===== config.mk =====
export PLATFORM = ihp-sg13g2
export DESIGN_NAME = lzd_decomposable_pipe
export DESIGN_NICKNAME = d
export VERILOG_FILES = /design/src/rtl/lzd_decomposable_pipe_pkg.sv /design/src/rtl/lzc_leaf.sv /design/src/rtl/lzd_decomposable_pipe.sv
export SDC_FILE = /design/constraint.sdc
export NUM_CORES = 1
export LEC_CHECK = 0
export ABC_AREA = 1
export BUFFER_PORTS_ARGS = -buffer_cell sg13g2_buf_2
export CORE_MARGIN = 25
export CORE_UTILIZATION = 50
export CTS_CLUSTER_SIZE = 6
export DETAILED_ROUTE_END_ITERATION = 8
export GPL_TIMING_DRIVEN = 0
export HOLD_SLACK_MARGIN = 0.08
export PLACE_DENSITY = 0.75
export SLEW_MARGIN = 20
export SYNTH_ARGS = -nofsm -noshare
export SYNTH_HDL_FRONTEND = slang
export SYNTH_SLANG_ARGS = --single-unit

===== constraint.sdc =====
create_clock -name clk -period 1.4 [get_ports clk]
set_input_delay 0.28 -clock clk [delete_from_list [all_inputs] [get_ports clk]]
set_output_delay 0.28 -clock clk [all_outputs]
set_load 0.005 [all_outputs]

===== src/rtl/lzd_decomposable_pipe_pkg.sv =====
// Shared definitions for the decomposable leading-count pipeline: lane split encoding and
// count-width helper.
package lzd_decomposable_pipe_pkg;

    typedef enum logic [1:0] {
        MODE_FULL    = 2'd0,
        MODE_HALF    = 2'd1,
        MODE_QUARTER = 2'd2,
        MODE_EIGHTH  = 2'd3
    } mode_e;

    // One extra bit so an all-matching lane can report its full width.
    function automatic int unsigned cnt_width(input int unsigned bits);
        return $clog2(bits) + 1;
    endfunction

endpackage


===== src/rtl/lzc_leaf.sv =====
// Leading-ones count and all-ones flag of one minimum-width segment.
module lzc_leaf
    import lzd_decomposable_pipe_pkg::*;
#(
    parameter int unsigned WIDTH = 8,
    localparam int unsigned CW   = cnt_width(WIDTH)
) (
    input  logic [WIDTH-1:0] seg,
    output logic [CW-1:0]    cnt,
    output logic             all
);

    logic found;

    always_comb begin
        cnt   = '0;
        found = 1'b0;
        for (int i = int'(WIDTH) - 1; i >= 0; i--) begin
            if (!found) begin
                if (seg[i]) begin
                    cnt = cnt + CW'(1);
                end else begin
                    found = 1'b1;
                end
            end
        end
        all = &seg;
    end

endmodule


===== src/rtl/lzd_decomposable_pipe.sv =====
// Two-stage leading-one/zero counter whose word can be split into 1, 2, 4 or 8 equal lanes.
// S1 holds per-segment leaf results; S2 holds the lane results merged for the requested split.
module lzd_decomposable_pipe
    import lzd_decomposable_pipe_pkg::*;
#(
    parameter int unsigned MAX_BITS  = 32,
    parameter int unsigned N_LEVELS  = 3,
    localparam int unsigned N_LANES  = 1 << (N_LEVELS - 1),
    localparam int unsigned LANE_MIN = MAX_BITS / N_LANES,
    localparam int unsigned CNT_W    = cnt_width(MAX_BITS),
    localparam int unsigned MODE_W   = (N_LEVELS > 2) ? $clog2(N_LEVELS) : 1
) (
    input  logic                       clk,
    input  logic                       rst_n,
    input  logic                       in_valid,
    output logic                       in_ready,
    input  logic [MAX_BITS-1:0]        in_data,
    input  logic [MODE_W-1:0]          in_mode,
    input  logic                       in_pol,
    output logic                       out_valid,
    input  logic                       out_ready,
    output logic [N_LANES*CNT_W-1:0]   out_cnt,
    output logic [N_LANES-1:0]         out_all,
    output logic [MODE_W-1:0]          out_mode
);

    localparam int unsigned LCW = cnt_width(LANE_MIN);

    // Counting zeros is counting ones of the inverted word.
    logic [MAX_BITS-1:0] scan;
    logic [MODE_W-1:0]   mode_c;

    assign scan   = in_data ^ {MAX_BITS{in_pol}};
    assign mode_c = (32'(in_mode) >= N_LEVELS) ? MODE_W'(N_LEVELS - 1) : in_mode;

    logic [LCW-1:0]     leaf_cnt [N_LANES];
    logic [N_LANES-1:0] leaf_all;

    for (genvar j = 0; j < N_LANES; j++) begin : g_leaf
        lzc_leaf #(
            .WIDTH (LANE_MIN)
        ) u_leaf (
            .seg (scan[j*LANE_MIN +: LANE_MIN]),
            .cnt (leaf_cnt[j]),
            .all (leaf_all[j])
        );
    end

    logic               s1_valid;
    logic [LCW-1:0]     s1_cnt [N_LANES];
    logic [N_LANES-1:0] s1_all;
    logic [MODE_W-1:0]  s1_mode;
    logic               s1_advance;
    logic               s2_load;

    assign s2_load    = !out_valid || out_ready;
    assign s1_advance = s1_valid && s2_load;
    assign in_ready   = rst_n && (!s1_valid || s1_advance);

    // Level l node k spans LANE_MIN << l bits; level N_LEVELS-1-m gives the mode-m lanes.
    logic [CNT_W-1:0] tcnt [N_LEVELS][N_LANES];
    logic             tall [N_LEVELS][N_LANES];

    for (genvar l = 0; l < N_LEVELS; l++) begin : g_lvl
        for (genvar k = 0; k < N_LANES; k++) begin : g_node
            if (l == 0) begin : g_base
                assign tcnt[0][k] = CNT_W'(s1_cnt[k]);
                assign tall[0][k] = s1_all[k];
            end else if (k < (N_LANES >> l)) begin : g_merge
                assign tall[l][k] = tall[l-1][2*k] & tall[l-1][2*k+1];
                assign tcnt[l][k] = tall[l-1][2*k+1]
                                  ? CNT_W'(LANE_MIN << (l - 1)) + tcnt[l-1][2*k]
                                  : tcnt[l-1][2*k+1];
            end else begin : g_pad
                assign tall[l][k] = 1'b0;
                assign tcnt[l][k] = '0;
            end
        end
    end

    logic [N_LANES*CNT_W-1:0] cnt_d;
    logic [N_LANES-1:0]       all_d;
    logic [MODE_W-1:0]        lvl;

    always_comb begin
        cnt_d = '0;
        all_d = '0;
        lvl   = MODE_W'(N_LEVELS - 1) - s1_mode;
        for (int k = 0; k < int'(N_LANES); k++) begin
            if (32'(k) < (32'(1) << s1_mode)) begin
                cnt_d[k*CNT_W +: CNT_W] = tcnt[lvl][k];
                all_d[k]                = tall[lvl][k];
            end
        end
    end

    always_ff @(posedge clk) begin
        if (!rst_n) begin
            s1_valid  <= 1'b0;
            s1_all    <= '0;
            s1_mode   <= '0;
            for (int j = 0; j < int'(N_LANES); j++) begin
                s1_cnt[j] <= '0;
            end
            out_valid <= 1'b0;
            out_cnt   <= '0;
            out_all   <= '0;
            out_mode  <= '0;
        end else begin
            if (!s1_valid || s1_advance) begin
                s1_valid <= in_valid;
                if (in_valid) begin
                    s1_cnt  <= leaf_cnt;
                    s1_all  <= leaf_all;
                    s1_mode <= mode_c;
                end
            end
            if (s2_load) begin
                out_valid <= s1_valid;
                if (s1_valid) begin
                    out_cnt  <= cnt_d;
                    out_all  <= all_d;
                    out_mode <= s1_mode;
                end
            end
        end
    end

endmodule


==> impl_metrics.toml, run 1 <==
[die]
die_x_um = 155
die-height_um = 155
design.die.area_sq_um = 24100
top_level_ports = 71
tapcell.inserted = 0
core_area_sq_um = 10700
placementRows = 27
start_util_pct = 51.7

[critical_path]
required_ps = 1120
path_max_fanout = 8
cp_cell_sequence = "buf_1 > buf_4 > inv_1 > buf_2 > buf_1 > buf_4 > nor2_1 > buf_2"
start_kind = "primary input"
critPathKind = "primary input to primary output"
critical_path_arrival_ps = 1030
slowest_delay_ps = 150
timing.critical_path.to_type = "primary output"
critical-path-slowest-cell = "buf_4"

[timing]
report.final.hold_viol_count = 0
fin_skew_ps = 2.55
final_min_period_over_clock_period_pct = 93.3
worst_slew_margin_rel_pct = 90.6
fin_tns_setup_ps = 0
max_slew.worst_pin.slew_ps = 234
setup_viol = 0
period_needed_ps = 1310
rsz0062_at_grt = "no"
number_of_max_fanout_violations_in_the_final_report = 0
max_freq_mhz = 766
slew_viol_final = 0

[grt]
grt.metal2_usage_pct = 16.6
grt-busiest-layer = "Metal2"
grtUsageTotal_pct = 6.80
grt_max_degree = 9
number_of_global_route_vias_before_repair = 3135
grt_pass1_wl_um = 18600
grt_use_metal4_pct = 0.191
grtUsagemetal3_pct = 11.0
antenna_found_initial = 0
grt_overflow = 0

[finish]
layout.filler_cells = 606
post_route_cells_drive_above_1_share_pct = 20.8
post_route_design_area_sq_um = 6830
area_growth_pct = 23.7
layoutNonFillerInstCount = 573
layout.core_utilization_pct = 64.0
final_net_count = 609
n_antenna_cell = 0

[placed_design]
post_detailed_placement_half_perimeter_wirelength_um = 9880
place.detailed.instances = 557
detailed_place.area_sq_um = 6580
io_buffers = 64
routabilityCongestion = 0.524

[routing]
final_antenna_net_count = 0
post_detailed_route_drc_marker_count = 0
route.detailed.wl_per_inst_um = 20.4
drt-initial-drc-count = 243
avgViaCountPerCell = 5.30
num_vias = 3038
first_pass_iters = 4
route.final.wire_length_um = 11700

[power]
p_leak_nw = 265
max-vdd-ir-drop_v = 0.00388
total_power_w = 0.00274
power.density_cell_area_nw_per_um2 = 401

[outcome]
outcome = "complete, no violations"

[synth]
syn_area_per_cell_sq_um = 12.9
netlist.top_cell.by_area = "dfrbpq_1"
yosys.cell_types.count = 30
postSynth.topFlopCell = "dfrbpq_1"
synth-seq-cells = 43
synth_seq_area_share_pct = 38.1
synth_top_cells_by_count = "70 x nand2_1, 51 x a21oi_1, 45 x inv_1"
synth_top_cells_by_area = "dfrbpq_1 38%, nand2_1 9.2%, a21oi_1 8.4%"
ys.warnings.count = 1
postSynthCellCount = 428
post-synth-top-area-fraction_pct = 38.1
synthMostInstantiatedCell = "nand2_1"
syn-cell-area_sq_um = 5520

[hold_path]
holdCritPathClass = "primary input to flop"

[cts]
ctsLongestPathBuffers = 2
cts-htree-levels = 3
clock_latency_ps = 230
clock-root-buffer = "buf_4"
tritoncts = "built"
cts.reportedPaths.clkPinSlew_ps = 40
holdBufCountCts = 0
clock_sink_count = 43
cts_made_buffers = 9

[run]
max_cap_viols = 0
flip-flops by register name, summed over array words and instances (netlist names):
register / count
out_all: 4
out_cnt: 17
out_mode: 2
out_valid: 1
s1_all: 2
s1_cnt: 14
s1_mode: 2
s1_valid: 1
through the flow:
step                      worst slack, ps  hold slack [ps]
final                                94.1              212
after global routing                 4.33              183
after CTS                            31.1              198
after detailed placement             -535              292
after global placement              -9.69              274
after floorplan                       213              273
final timing paths:
check / startpoint / to / slack, ps / cells past startpoint
worst max register to register: out_valid$_SDFFE_PN0P_ / s1_cnt[5]$_SDFFE_PN0P_ / 170 / 9
worst min register to register: out_mode[0]$_SDFFE_PN0P_ / out_mode[0]$_SDFFE_PN0P_ / 300 / 2
worst max-delay path: rst_n / in_ready / 90 / 8
worst min-delay path: rst_n / out_cnt[2]$_SDFFE_PN0P_ / 210 / 3
cell type report:
type	count	area, sq um	area share, %
multi-input combinational	309	2870	42.0
sequential	43	2110	30.8
timing repair buffer	85	802	11.7
tie	48	348	5.10
inverter	50	285	4.17
buffer	24	261	3.82
clock buffer	9	131	1.91
clock inverter	5	27.2	0.398
power breakdown:
group	internal, W	switching, W	total, W
Sequential	0.00174	0.0000288	0.00177
Clock	0.000246	0.000263	0.000509
Combinational	0.000201	0.000262	0.000464
repair_timing:
action / in CTS / in global routing
pin swaps: 1 / 5
resized for setup: 9 / 13
setup buffers: 0 / 2
endpoints found under the setup margin: 15 / 15
endpoints found under the hold margin: 0 / 0
critical path, delay by kind of cell:
kind,cells,cell delay (ps)
buffers and inverters,7,690
AND/OR/NAND/NOR,1,50
per-layer routing:
layer	part of all wire, %	wire length, um	vias up
Metal4	5.1	591	0
Metal5	0	0	-
Metal3	45	5260	81
Metal1	-	-	1659
Metal2	50	5820	1298
kinds of logic (layout without fill, tap and decap cells):
logic type             after synthesis  count (layout)  share of synthesized area, %
buffers and inverters               74             173                          9.89
XOR/XNOR                            24              24                          6.31
AND/OR/NAND/NOR                    182             182                          27.6
flip-flops                          43              43                          38.1
other                                2              48                         0.263
AO/OA/AOI/OAI                      103             103                          17.8
placed cells by master (no fill, tap or decap), types with 7 or more instances in the layout:
| master | netlist | routed |
|---|---|---|
| nand2_1 | 70 | 68 |
| buf_2 | 0 | 68 |
| inv_1 | 45 | 50 |
| a21oi_1 | 51 | 50 |
| dfrbpq_1 | 43 | 43 |
| tiehi | 1 | 43 |
| o21ai_1 | 42 | 42 |
| nor2_1 | 40 | 39 |
| buf_1 | 20 | 31 |
| nand3_1 | 16 | 16 |
| nor3_1 | 15 | 15 |
| buf_4 | 0 | 13 |
| xor2_1 | 12 | 12 |
| xnor2_1 | 12 | 12 |
| nand2b_1 | 10 | 10 |
| nand2_2 | 7 | 9 |
| a21oi_2 | 6 | 7 |
Note: power is estimated with default switching activity, not from simulation.
==> inputs of run 2 (changes only) <==
PLACE_DENSITY = 0.74   (was 0.75)
SYNTH_HIERARCHICAL = 1   (was unset)
==> impl_metrics.toml, run 2 <==
[timing]
number_of_max_fanout_violations_in_the_final_report = 0
max_slew.worst_pin.slew_ps = 219
setup_viol = 0
final_min_period_over_clock_period_pct = 94.2
report.final.hold_viol_count = 0
worst_slew_margin_rel_pct = 91.3
fin_tns_setup_ps = 0
slew_viol_final = 0
rsz0062_at_grt = "yes"
timing.hold.ws_ps = 261
fin_skew_ps = 7.26
max_freq_mhz = 758
period_needed_ps = 1320

[finish]
n_antenna_cell = 0
post_route_cells_drive_above_1_share_pct = 23.8
layout.filler_cells = 612
area_growth_pct = 24.0
mostFrequentLayoutCells = "81 x nand2_1, 71 x buf_2, 56 x a21oi_1"
final_net_count = 630
layoutNonFillerInstCount = 596
reg.largest.list = "out_cnt (19), s1_cnt (16)"
layout.cells.most_common = "nand2_1"
largest-register = "out_cnt"
largest_register_ffs = 19

[critical_path]
worst_r2r_startpoint = "out_valid$_SDFFE_PN0P_"
critPathKind = "primary input to primary output"
path_max_fanout = 8
cp_cell_sequence = "buf_4 > buf_1 > buf_4 > buf_2 > and2_1 > buf_2"
reg2reg_depth = 8
critical_path.endpoint = "in_ready"
required_ps = 1120
rr_endpoint = "s1_cnt[2]$_SDFFE_PN0P_"
critical-path-slowest-cell = "buf_1"
timing.critical_path.to_type = "primary output"
cp-startpoint = "rst_n"
slowest_delay_ps = 180
setup.reg_to_reg.worst_slack_ps = 130
critical_path_arrival_ps = 1040
start_kind = "primary input"

[grt]
grt_overflow = 0
number_of_global_route_vias_before_repair = 3190
antenna_found_initial = 0
grt_max_degree = 9
grt_pass1_wl_um = 19500
grtUsageTotal_pct = 6.57

[hold_path]
holdCritPathClass = "primary input to flop"
holdPathStages = 3

[synth]
synth_top_cells_by_count = "84 x nand2_1, 56 x a21oi_1, 49 x dfrbpq_1"
ys.warnings.count = 7
netlist.top_cell.by_area = "dfrbpq_1"
syn_area_per_cell_sq_um = 13.9
post-synth-top-area-fraction_pct = 39.9
yosys.cell_types.count = 27
synth-seq-cells = 49
synth_seq_area_share_pct = 39.9
synth_top_cells_by_area = "dfrbpq_1 40%, nand2_1 10%, a21oi_1 8.5%"
postSynth.topFlopCell = "dfrbpq_1"
synthMostInstantiatedCell = "nand2_1"
postSynthCellCount = 434
syn-cell-area_sq_um = 6010

[routing]
num_vias = 3119
first_pass_iters = 4
avgViaCountPerCell = 5.23
drt-initial-drc-count = 133
post_detailed_route_drc_marker_count = 0
route.detailed.wl_per_inst_um = 20.8
route.final.wire_length_um = 12400
final_antenna_net_count = 0

[cts]
cts.reportedPaths.clkPinSlew_ps = 50
cts-htree-levels = 3
clock-root-buffer = "buf_4"
ctsLongestPathBuffers = 2
clock_latency_ps = 230
holdBufCountCts = 0
clock_sink_count = 49
cts_made_buffers = 9
tritoncts = "built"

[run]
max_cap_viols = 0

[placed_design]
routabilityCongestion = 0.534
post_detailed_placement_half_perimeter_wirelength_um = 10300
io_buffers = 63
place.detailed.instances = 568

[die]
die-height_um = 160
die_x_um = 160
start_util_pct = 52.1
top_level_ports = 71
placementRows = 28
design.die.area_sq_um = 25500
core_area_sq_um = 11500
tapcell.inserted = 0

[power]
max-vdd-ir-drop_v = 0.00478
p_leak_nw = 295
power.density_cell_area_nw_per_um2 = 422

[outcome]
outcome = "complete, no violations"
[run 2: per-layer routing]
layer	global-route usage [%]	routed length (um)
Metal2	16.1	6310
Metal3	10.8	5810
Metal4	0	258
Metal5	0	0
[run 2: cell families after synthesis]
kind of cell	Yosys count	synth area share, %
and+or+nand+nor	186	26.5
other	2	0.241
xor gates and xnor gates	32	7.73
DFF	49	39.9
AOI/OAI and AO/OA	99	14.9
buffers and inverters	66	10.7
[run 2: critical path: cells and delay by family]
kind                   cells  cell delay [ps]
buffers and inverters      5              630
AND/OR/NAND/NOR            1              120
[run 2: how the worst min path moves through the flow]
| stage | startpoint | end | slack [ps] |
|---|---|---|---|
| floorplan | s1_all[0]$_SDFFE_PN0P_ | s1_all[0]$_SDFFE_PN0P_ | 270 |
| global placement | out_cnt[10]$_SDFFE_PN0P_ | out_cnt[10]$_SDFFE_PN0P_ | 280 |
| detailed placement | out_cnt[10]$_SDFFE_PN0P_ | out_cnt[10]$_SDFFE_PN0P_ | 290 |
| CTS | in_mode[1] | s1_mode[1]$_SDFFE_PN0P_ | 250 |
| global route | in_mode[1] | s1_mode[1]$_SDFFE_PN0P_ | 240 |
| finish | in_mode[1] | s1_mode[1]$_SDFFE_PN0P_ | 260 |
[run 2: layout make-up]
class | count | area (sq um) | area share (%)
plain buffers | 29 | 477 | 6.40
repair buffers | 94 | 826 | 11.1
inverters | 37 | 214 | 2.87
clock inverters | 7 | 38.1 | 0.511
multi-input cells | 317 | 2980 | 39.9
flip-flops and latches | 49 | 2400 | 32.2
tie cells | 54 | 392 | 5.26
clock buffers | 9 | 131 | 1.75
[run 2: through the flow]
| stage | instance area [sq um] | utilization (%) | total power [W] | setup slack (ps) |
|---|---|---|---|---|
| after detailed placement | 7140 | 61.9 | 0.00258 | -414 |
| after global routing | 7460 | 64.6 | 0.00328 | -12.6 |
| after global placement | 7010 | 60.7 | 0.00255 | -111 |
| after CTS | 7370 | 63.9 | 0.00315 | 18.2 |
| final | 7460 | 64.6 | 0.00315 | 80.8 |
| after floorplan | 6430 | - | 0.00241 | 8.91 |
[run 2: timing repair]
action	4_1_cts	5_1_grt
gates cloned	0	0
pin swaps	4	9
setup buffers	5	7
endpoints found under the setup margin	21	15
gates resized for setup	8	9
[run 2: report_power, final]
part / internal, W / switching [W] / total (W)
clock network: 0.000252 / 0.000314 / 0.000566
registers: 0.00199 / 0.0000371 / 0.00203
logic: 0.000256 / 0.000297 / 0.000554
total: 0.00250 / 0.000648 / 0.00315
